`config.mk`:
```
export PLATFORM = asap7
export DESIGN_NAME = matrix_permute_engine
export DESIGN_NICKNAME = d
export VERILOG_FILES = /design/src/rtl/matrix_permute_engine.sv
export SDC_FILE = /design/constraint.sdc
export NUM_CORES = 1
export LEC_CHECK = 0
export BUFFER_PORTS_ARGS = -buffer_cell BUFx2_ASAP7_75t_R
export CORE_MARGIN = 0.75
export CORE_UTILIZATION = 25
export CORNER = BC
export CTS_BUF_LIST = BUFx8_ASAP7_75t_R BUFx16f_ASAP7_75t_R
export CTS_CLUSTER_SIZE = 24
export DETAILED_ROUTE_END_ITERATION = 12
export HOLD_SLACK_MARGIN = 15.0
export PLACE_DENSITY_LB_ADDON = 0.05
export SYNTH_ARGS = -nofsm -noshare
export SYNTH_HDL_FRONTEND = slang
export SYNTH_SLANG_ARGS = --single-unit
```
`constraint.sdc`:
```
# times in ps, capacitances in fF
create_clock -name clk -period 450 [get_ports clk]
set_input_delay 45 -clock clk [delete_from_list [all_inputs] [get_ports clk]]
set_output_delay 45 -clock clk [all_outputs]
set_load 1 [all_outputs]
```
`src/rtl/matrix_permute_engine.sv`:
```
// Iterative 5x5 lane-matrix permutation engine: pi, inverse pi, rho or theta
// applied once per cycle for a programmable round count, with valid/ready I/O.
module matrix_permute_engine #(
  parameter int LANE_W = 8,
  parameter int CNT_W  = 5
) (
  input  logic                  clk,
  input  logic                  rst,
  input  logic                  i_in_valid,
  output logic                  o_in_ready,
  input  logic [25*LANE_W-1:0]  i_in_state,
  input  logic [1:0]            i_mode,
  input  logic [CNT_W-1:0]      i_rounds,
  output logic                  o_out_valid,
  input  logic                  i_out_ready,
  output logic [25*LANE_W-1:0]  o_out_state,
  output logic                  o_busy,
  output logic [CNT_W-1:0]      o_rounds_left
);

  typedef enum logic [1:0] {S_IDLE, S_RUN, S_DONE} fsm_t;

  localparam int RHO [25] = '{ 0,  1, 62, 28, 27,
                              36, 44,  6, 55, 20,
                               3, 10, 43, 25, 39,
                              41, 45, 15, 21,  8,
                              18,  2, 61, 56, 14};

  fsm_t                  r_fsm, w_fsm_nxt;
  logic [25*LANE_W-1:0]  r_state;
  logic [1:0]            r_mode;
  logic [CNT_W-1:0]      r_rounds_left;
  logic                  w_accept;

  logic [LANE_W-1:0]     w_a [25];
  logic [LANE_W-1:0]     w_b [25];
  logic [LANE_W-1:0]     w_c [5];
  logic [LANE_W-1:0]     w_d [5];
  logic [25*LANE_W-1:0]  w_step;

  // Rotation through a doubled copy keeps shift-by-zero and LANE_W=1 well defined.
  function automatic logic [LANE_W-1:0] rotl(input logic [LANE_W-1:0] a, input int s);
    logic [2*LANE_W-1:0] t;
    t = {a, a} << s;
    return t[2*LANE_W-1 -: LANE_W];
  endfunction

  always_comb begin
    for (int l = 0; l < 25; l++) w_a[l] = r_state[l*LANE_W +: LANE_W];
  end

  always_comb begin
    for (int x = 0; x < 5; x++) begin
      w_c[x] = '0;
      for (int y = 0; y < 5; y++) w_c[x] = w_c[x] ^ w_a[5*y+x];
    end
  end

  always_comb begin
    for (int x = 0; x < 5; x++) w_d[x] = w_c[(x+4)%5] ^ rotl(w_c[(x+1)%5], 1);
  end

  always_comb begin
    for (int y = 0; y < 5; y++) begin
      for (int x = 0; x < 5; x++) begin
        case (r_mode)
          2'd0:    w_b[5*y+x] = w_a[5*x + (x+3*y)%5];
          2'd1:    w_b[5*y+x] = w_a[5*((2*x+3*y)%5) + y];
          2'd2:    w_b[5*y+x] = rotl(w_a[5*y+x], RHO[5*y+x] % LANE_W);
          default: w_b[5*y+x] = w_a[5*y+x] ^ w_d[x];
        endcase
      end
    end
  end

  always_comb begin
    for (int l = 0; l < 25; l++) w_step[l*LANE_W +: LANE_W] = w_b[l];
  end

  always_comb begin
    w_fsm_nxt = r_fsm;
    w_accept  = 1'b0;
    case (r_fsm)
      S_IDLE: begin
        if (i_in_valid) begin
          w_accept  = 1'b1;
          w_fsm_nxt = (i_rounds == '0) ? S_DONE : S_RUN;
        end
      end
      S_RUN:   if (r_rounds_left == CNT_W'(1)) w_fsm_nxt = S_DONE;
      S_DONE:  if (i_out_ready) w_fsm_nxt = S_IDLE;
      default: w_fsm_nxt = S_IDLE;
    endcase
  end

  always_ff @(posedge clk or posedge rst) begin
    if (rst) begin
      r_fsm         <= S_IDLE;
      r_state       <= '0;
      r_mode        <= '0;
      r_rounds_left <= '0;
    end else begin
      r_fsm <= w_fsm_nxt;
      if (w_accept) begin
        r_state       <= i_in_state;
        r_mode        <= i_mode;
        r_rounds_left <= i_rounds;
      end else if (r_fsm == S_RUN) begin
        r_state       <= w_step;
        r_rounds_left <= r_rounds_left - CNT_W'(1);
      end
    end
  end

  // in_ready is gated by rst so it reads low for the whole reset pulse.
  assign o_in_ready    = (r_fsm == S_IDLE) && !rst;
  assign o_out_valid   = (r_fsm == S_DONE);
  assign o_busy        = (r_fsm != S_IDLE);
  assign o_out_state   = r_state;
  assign o_rounds_left = r_rounds_left;

endmodule

```
==> results.sh, run 1 <==
export IMPL_crit_fanout=51
export IMPL_grt_first_pass_wirelength_um=23200
export IMPL_holdPathEnd="o_out_state[33]$_DFFE_PP0P_"
export IMPL_cts_tree="built"
export IMPL_clockBufferDepth=3
export IMPL_area_delta_synth_final_pct=17.5
export IMPL_yosys_top_cells_area="DFFASRHQNx1, AO21x1, AND4x1, XNOR2x1, AO32x1"
export IMPL_worst_path_buf_inv=2
export IMPL_final_nets=3511
export IMPL_start_util_pct=25.1
export IMPL_die_x_um=37.5
export IMPL_yosysTopAreaCell="DFFASRHQNx1"
export IMPL_drtIter0Drc=1237
export IMPL_drc=0
export IMPL_cpPeakStageDelay_ps=75
export IMPL_finClkSkew_ps=8.30
export IMPL_synthCells=2655
export IMPL_synthDistinctLibCells=37
export IMPL_core_um2=1290
export IMPL_r2r_cells=7
export IMPL_numPortBuffers=418
export IMPL_cts_setup_buffers=0
export IMPL_rows=133
export IMPL_post_route_min_period_ps=358
export IMPL_critPathSlowestCell="DFFASRHQNx1"
export IMPL_hold_class="primary input to register"
export IMPL_crit_arrival_ps=424
export IMPL_cts_htree_levels=1
export IMPL_final_hold_violation_count=0
export IMPL_relSlewSlack_pct=17.9
export IMPL_grt_usage_pct=14.7
export IMPL_crit_required_ps=516
export IMPL_min_period_over_period_pct=79.6
export IMPL_routedWlPerCell_um=4.96
export IMPL_regToRegSetupSlack_ps=92
export IMPL_clk_root_buffer_cell="BUFx8"
export IMPL_dieArea_um2=1410
export IMPL_async_flop_share_pct=100
export IMPL_status="finished, final reports clean"
export IMPL_worstSetupPathType="register to register"
export IMPL_io_pins=419
export IMPL_hpwl_um=13500
export IMPL_start_kind="register"
export IMPL_fmax_mhz=2790
export IMPL_overflow=0
export IMPL_drive_gt1_share_pct=36.3
export IMPL_placement_cell_area_um2=360
export IMPL_first_global_vias=27800
export IMPL_routed_wl_um=18100
export IMPL_num_vias=34100
export IMPL_yosys_most_used_dff="DFFASRHQNx1"
export IMPL_grt_max_degree=130
export IMPL_synth_area_per_cell_um2=0.122
export IMPL_final_cell_area_um2=381
export IMPL_ys_seq_elements=209
export IMPL_clk_latency_ps=72
export IMPL_synth_seq_area_share_pct=24.4
export IMPL_final_common_cell="BUFx2"
export IMPL_rsz0062_at_grt="false"
export IMPL_die_h_um=37.5
export IMPL_whs_ps=19.9
export IMPL_vias_per_cell=9.37
export IMPL_yosys_warnings=1
export IMPL_drv_slew=0
export IMPL_finalSetupViolCount=0
export IMPL_drtAntennaViolNets=0
export IMPL_synth_top_area_share_pct=24.4
export IMPL_diodes=0
export IMPL_critPathTopFamily="compound AO/OA/AOI/OAI gates"
export IMPL_cts_clk_slew_worst_paths_ps=17
export IMPL_setup_tns_ps=0
export IMPL_final_cell_mix="BUFx2, AO21x1, INVx1, DFFASRHQNx1, TIEHIx1"
export IMPL_reg2reg_from="r_fsm[1]$_DFFE_PP0P_"
export IMPL_numCtsBuffers=16
export IMPL_place_congestion=0.619
export IMPL_hold_start="i_in_state[33]"
export IMPL_drv_cap=0
export IMPL_hold_depth=4
export IMPL_tightest_slew_ps=263
export IMPL_drt_pre_antenna_iters=5
export IMPL_worstPathCellList="NAND2x1 > BUFx3 > OR2x4 > AOI22x1 > BUFx6f > OA211x2 > OR4x1"
export IMPL_r2r_end="o_out_state[191]$_DFFE_PP0P_"
export IMPL_cts_sinks=209
export IMPL_endpoint_kind="register"
export IMPL_netlist_area_um2=325
## kinds of logic (layout without fill, tap and decap cells)
logic type	count (synthesis)	count (layout)	synth area share, %
flip-flops	209	209	24.4
XOR/XNOR	240	240	12.4
buffers and inverters	537	982	9.88
AO/OA/AOI/OAI	902	902	31.4
other	1	209	0.0135
AND/OR/NAND/NOR	766	766	21.9
## tightest hold or removal path: cells and delay by family
kind / cells / cell delay [ps]
compound gates: 2 / 35
buf+inv: 2 / 23
## registers in the layout, indices dropped and copies added, names as in the netlist
signal         flops
r_mode             2
o_out_state      200
r_fsm              2
o_rounds_left      5
## Yosys cell counts, types with 39 or more instances
master / n
AND2x2: 86
AND3x1: 44
AND4x1: 201
AO21x1: 299
AO221x1: 122
AO22x1: 69
AO32x1: 169
BUFx2: 222
DFFASRHQNx1: 209
INVx1: 280
NAND2x1: 84
NOR2x1: 68
OA211x2: 155
OAI21x1: 39
OR2x2: 91
OR3x1: 146
XNOR2x1: 113
XNOR2x2: 87
## layout make-up
cell class	instances	area (um^2)
clock buffer	22	5.89
clock inverter	4	0.219
fill	6327	912
inverter	281	12.4
multi-input combinational	1908	213
sequential	209	79.2
tap	333	9.71
tie	209	9.14
timing repair buffer	675	51.4
## timing repair
action | CTS | global route
endpoints found under the hold margin | 130 | 6
hold buffers | 204 | 1
gates resized for setup | 0 | 0
## layer usage
layer / wire, um / vias up / global-route usage, % / part of all wire (%)
M7: 0 / - / 0 / 0
M6: 1 / 0 / 0 / 0.0055
M5: 515 / 4 / 2.54 / 2.9
M4: 1830 / 394 / 4.56 / 10
M3: 8810 / 3031 / 30.3 / 49
M2: 6900 / 19900 / 33.9 / 38
M1: - / 10800 / - / -
## worst max-delay path by stage
| stage | from | endpoint | cells after the start |
|---|---|---|---|
| after floorplan | rst | o_out_state[0]$_DFFE_PP0P_ | 1 |
| after global placement | r_fsm[1]$_DFFE_PP0P_ | o_out_state[158]$_DFFE_PP0P_ | 7 |
| after detailed placement | r_fsm[1]$_DFFE_PP0P_ | o_out_state[158]$_DFFE_PP0P_ | 7 |
| after CTS | r_fsm[1]$_DFFE_PP0P_ | o_out_state[158]$_DFFE_PP0P_ | 7 |
| after global routing | r_fsm[1]$_DFFE_PP0P_ | o_out_state[191]$_DFFE_PP0P_ | 7 |
| final | r_fsm[1]$_DFFE_PP0P_ | o_out_state[191]$_DFFE_PP0P_ | 7 |
## through the flow
stage / instances / utilization (%) / setup WS (ps)
4_1_cts: 3639 / 29.5 / 95.4
6_report: 3641 / 29.5 / 91.9
2_1_floorplan: 2863 / - / 9.22
3_3_place_gp: 3409 / 27.8 / 101
3_5_place_dp: 3409 / 27.8 / 96.6
5_1_grt: 3641 / 29.5 / 82.3
Power of run 1 is not shown: default switching activity piles up to over one toggle a cycle in this logic, so the estimate is an artifact.
==> run 2, diff against run 1 <==
==> constraint.sdc (replaced) <==
# times in ps, capacitances in fF
create_clock -name clk -period 360 [get_ports clk]
set_input_delay 36 -clock clk [delete_from_list [all_inputs] [get_ports clk]]
set_output_delay 36 -clock clk [all_outputs]
set_load 1 [all_outputs]
==> results.sh, run 2 (synthesis results as in run 1) <==
export IMPL_status="finished, final reports clean"
export IMPL_final_common_cell="BUFx2"
export IMPL_start_kind="register"
export IMPL_clk_latency_ps=71
export IMPL_drv_cap=0
export IMPL_grt_first_pass_wirelength_um=23600
export IMPL_crit_required_ps=423
export IMPL_vias_per_cell=9.13
export IMPL_crit_fanout=51
export IMPL_clk_root_buffer_cell="BUFx8"
export IMPL_die_h_um=37.5
export IMPL_drtAntennaViolNets=0
export IMPL_setup_tns_ps=0
export IMPL_hpwl_um=13600
export IMPL_place_congestion=0.620
export IMPL_regToRegSetupSlack_ps=6
export IMPL_dieArea_um2=1410
export IMPL_numPortBuffers=418
export IMPL_die_x_um=37.5
export IMPL_r2r_cells=6
export IMPL_layout_setup_ws_ps=5.86
export IMPL_numCtsBuffers=17
export IMPL_fmax_mhz=2820
export IMPL_grt_max_degree=89
export IMPL_cts_sinks=209
export IMPL_drt_pre_antenna_iters=5
export IMPL_routedWlPerCell_um=4.78
export IMPL_relSlewSlack_pct=36.6
export IMPL_overflow=0
export IMPL_num_vias=34700
export IMPL_worstSetupPathType="register to register"
export IMPL_rows=133
export IMPL_drc=0
export IMPL_first_global_vias=29000
export IMPL_drive_gt1_share_pct=39.3
export IMPL_hold_depth=4
export IMPL_final_nets=3675
export IMPL_cts_clk_slew_worst_paths_ps=14
export IMPL_core_um2=1290
export IMPL_grt_usage_pct=14.9
export IMPL_area_delta_synth_final_pct=21.3
export IMPL_finClkSkew_ps=7.23
export IMPL_finalSetupViolCount=0
export IMPL_tightest_slew_ps=203
export IMPL_rsz0062_at_grt="false"
export IMPL_final_hold_violation_count=0
export IMPL_cts_htree_levels=1
export IMPL_cts_resized_gates=0
export IMPL_final_cell_mix="BUFx2, AO21x1, INVx1, DFFASRHQNx1, TIEHIx1"
export IMPL_cts_tree="built"
export IMPL_largest_reg_flops=200
export IMPL_drv_slew=0
export IMPL_clockBufferDepth=3
export IMPL_crit_arrival_ps=417
export IMPL_min_period_over_period_pct=98.4
export IMPL_start_util_pct=25.1
export IMPL_io_pins=419
export IMPL_routed_wl_um=18200
export IMPL_fillers=6614
export IMPL_drtIter0Drc=1032
export IMPL_diodes=0
export IMPL_post_route_min_period_ps=354
export IMPL_hold_class="primary input to register"
export IMPL_endpoint_kind="register"
export IMPL_pre_cts_slack_ps=52.5
==> run 2: worst paths after layout <==
| check | startpoint | to |
|---|---|---|
| max in group asynchronous | rst | o_out_state[38]$_DFFE_PP0P_ |
| worst max-delay path | r_mode[1]$_DFFE_PP0P_ | o_out_state[96]$_DFFE_PP0P_ |
| worst min-delay path | i_in_state[134] | o_out_state[134]$_DFFE_PP0P_ |
| worst min register to register | o_rounds_left[0]$_DFFE_PP0P_ | o_rounds_left[0]$_DFFE_PP0P_ |
| worst max register to register | r_mode[1]$_DFFE_PP0P_ | o_out_state[96]$_DFFE_PP0P_ |
| min in group asynchronous | rst | o_out_state[106]$_DFFE_PP0P_ |
==> run 2: worst max-delay path, cell delays in order (launching register included) <==
cell         delay, ps
DFFASRHQNx1         80
INVx2               56
AND2x2              36
BUFx6f              19
AO221x1             44
AO32x1              24
OR3x1               21
==> run 2: timing repair <==
action / CTS / global route
hold buffers: 345 / 0
hold endpoints to repair: 240 / 0
setup buffers: 0 / 0
==> run 2: area by class of cell <==
type | count | area (um^2) | share of cell area (%)
well taps | 333 | 9.71 | 2.47
clock buffers | 21 | 5.72 | 1.45
repair buffers | 838 | 63.5 | 16.1
multi-input cells | 1908 | 213 | 54.2
inverters | 281 | 12.4 | 3.15
clock inverters | 7 | 0.379 | 0.0963
tie cells | 209 | 9.14 | 2.32
flip-flops and latches | 209 | 79.2 | 20.1
==> run 2: per-layer routing <==
metal | track usage [%] | routed length [um] | part of all wire [%] | vias to the layer above
M1 | - | - | - | 11100
M2 | 34.5 | 7030 | 39 | 20200
M3 | 30.2 | 8720 | 48 | 3018
M4 | 4.54 | 1820 | 10 | 424
M5 | 3.29 | 628 | 3.5 | 6
M6 | 0 | 3 | 0.016 | 0
M7 | 0 | 0 | 0 | -
==> run 2: stage by stage <==
step           area [um^2]  util, %  hold WS, ps  std cells
3_3_place_gp           362     28.0         48.7       3433
4_1_cts                394     30.4         15.0       3806
3_5_place_dp           362     28.0         49.3       3433
2_1_floorplan          334        -         38.1       2863
5_1_grt                394     30.4         15.4       3806
6_report               394     30.4         17.7       3806
Power of run 2 is left out for the same reason.
==> run 3, diff against run 2 <==
--- a/config.mk
+++ b/config.mk
@@ -9,8 +9,8 @@
 export CORE_MARGIN = 0.75
 export CORE_UTILIZATION = 25
 export CORNER = BC
-export CTS_BUF_LIST = BUFx8_ASAP7_75t_R BUFx16f_ASAP7_75t_R
-export CTS_CLUSTER_SIZE = 24
+export CTS_BUF_LIST = BUFx8_ASAP7_75t_R
+export CTS_CLUSTER_SIZE = 25
 export DETAILED_ROUTE_END_ITERATION = 12
 export HOLD_SLACK_MARGIN = 15.0
 export PLACE_DENSITY_LB_ADDON = 0.05
==> results.sh, run 3 (synthesis results as in run 1) <==
export IMPL_status="finished with violations"
export IMPL_violations="negative setup slack"
export IMPL_fmax_mhz=2770
export IMPL_r2r_end="o_out_state[96]$_DFFE_PP0P_"
export IMPL_hpwl_um=13600
export IMPL_overflow=0
export IMPL_numPortBuffers=418
export IMPL_crit_required_ps=423
export IMPL_fillers=6580
export IMPL_layout_setup_ws_ps=-1.12
export IMPL_first_global_vias=29000
export IMPL_grt_max_degree=89
export IMPL_placement_cell_area_um2=362
export IMPL_cts_resized_gates=0
export IMPL_drc=0
export IMPL_die_h_um=37.5
export IMPL_final_nets=3659
export IMPL_start_kind="register"
export IMPL_worst_path_buf_inv=2
export IMPL_crit_arrival_ps=424
export IMPL_core_um2=1290
export IMPL_final_cell_mix="BUFx2, AO21x1, INVx1, DFFASRHQNx1, TIEHIx1"
export IMPL_critPathTopFamily="flip-flops"
export IMPL_finClkSkew_ps=5.08
export IMPL_pre_cts_slack_ps=52.5
export IMPL_vias_per_cell=9.19
export IMPL_drv_cap=0
export IMPL_post_route_min_period_ps=361
export IMPL_clockBufferDepth=3
export IMPL_drt_pre_antenna_iters=4
export IMPL_rows=133
export IMPL_endpoint_kind="register"
export IMPL_cts_sinks=209
export IMPL_diodes=0
export IMPL_drtIter0Drc=1081
export IMPL_drv_slew=0
export IMPL_final_hold_violation_count=0
export IMPL_hold_buffers=312
export IMPL_min_period_over_period_pct=100
export IMPL_worstPathCellList="INVx2 > AND2x2 > BUFx6f > AO221x1 > AO32x1 > OR3x1"
export IMPL_dpl_cell_count=3433
export IMPL_cts_htree_levels=2
export IMPL_die_x_um=37.5
export IMPL_area_delta_synth_final_pct=21.2
export IMPL_numCtsBuffers=34
export IMPL_dieArea_um2=1410
export IMPL_routed_wl_um=18200
export IMPL_cpPeakStageDelay_ps=78
export IMPL_io_pins=419
export IMPL_cts_clk_slew_worst_paths_ps=12
export IMPL_num_vias=34900
export IMPL_drtAntennaViolNets=0
export IMPL_finalNonFillerCells=3801
export IMPL_critPathSlowestCell="DFFASRHQNx1"
export IMPL_final_cell_area_um2=393
export IMPL_routedWlPerCell_um=4.80
export IMPL_r2r_cells=6
export IMPL_finalSetupViolCount=1
export IMPL_crit_fanout=51
export IMPL_place_congestion=0.620
export IMPL_regToRegSetupSlack_ps=-1
export IMPL_cts_setup_buffers=0
export IMPL_clk_latency_ps=69
export IMPL_reg2reg_from="r_mode[1]$_DFFE_PP0P_"
export IMPL_start_util_pct=25.1
export IMPL_worstSetupPathType="register to register"
export IMPL_hold_class="primary input to async pin"
export IMPL_tightest_slew_ps=225
export IMPL_rsz0062_at_grt="false"
export IMPL_drive_gt1_share_pct=39.0
export IMPL_cts_tree="built"
export IMPL_clk_root_buffer_cell="BUFx8"
export IMPL_largest_reg_flops=200
export IMPL_relSlewSlack_pct=29.7
export IMPL_grt_first_pass_wirelength_um=23600
export IMPL_final_common_cell="BUFx2"
export IMPL_grt_usage_pct=15.0
## run 3: worst max-delay path by stage
stage                          startpoint                      endpoint  depth (start not counted)
global placement    r_mode[1]$_DFFE_PP0P_  o_out_state[158]$_DFFE_PP0P_                          6
finish              r_mode[1]$_DFFE_PP0P_   o_out_state[96]$_DFFE_PP0P_                          6
floorplan                             rst    o_out_state[0]$_DFFE_PP0P_                          1
CTS                 r_mode[1]$_DFFE_PP0P_  o_out_state[158]$_DFFE_PP0P_                          6
global route        r_mode[1]$_DFFE_PP0P_   o_out_state[96]$_DFFE_PP0P_                          6
detailed placement  r_mode[1]$_DFFE_PP0P_  o_out_state[158]$_DFFE_PP0P_                          6
## run 3: metal layers
| metal | GRT usage (%) | part of all wire (%) | wire length [um] |
|---|---|---|---|
| M7 | 0 | 0.044 | 8 |
| M6 | 0 | 0.0055 | 1 |
| M5 | 3.57 | 3.6 | 650 |
| M4 | 5.04 | 11 | 1920 |
| M3 | 30.1 | 48 | 8700 |
| M2 | 34.2 | 38 | 6940 |
## run 3: worst register-to-register path: stages, from the launching register on
cell and delay [ps]:
DFFASRHQNx1 78, INVx2 57, AND2x2 43, BUFx6f 18, AO221x1 114, AO32x1 24, OR3x1 21
## run 3: final cells by class
cell class / count / area [um^2] / area share (%)
Tap cell: 333 / 9.71 / 2.47
Multi-Input combinational cell: 1908 / 213 / 54.3
Sequential cell: 209 / 79.2 / 20.1
Timing Repair Buffer: 805 / 61.1 / 15.5
Inverter: 281 / 12.4 / 3.15
Clock inverter: 12 / 0.554 / 0.141
Clock buffer: 44 / 7.70 / 1.96
Tie cell: 209 / 9.14 / 2.32
## run 3: through the flow
stage / hold WS [ps] / TNS (ps) / util [%]
final: 21.0 / -1.12 / 30.4
after detailed placement: 49.3 / 0 / 28.0
after floorplan: 38.1 / 0 / -
after CTS: 15.0 / 0 / 30.4
after global routing: 17.4 / 0 / 30.4
after global placement: 48.7 / 0 / 28.0
Power of run 3 is left out for the same reason.
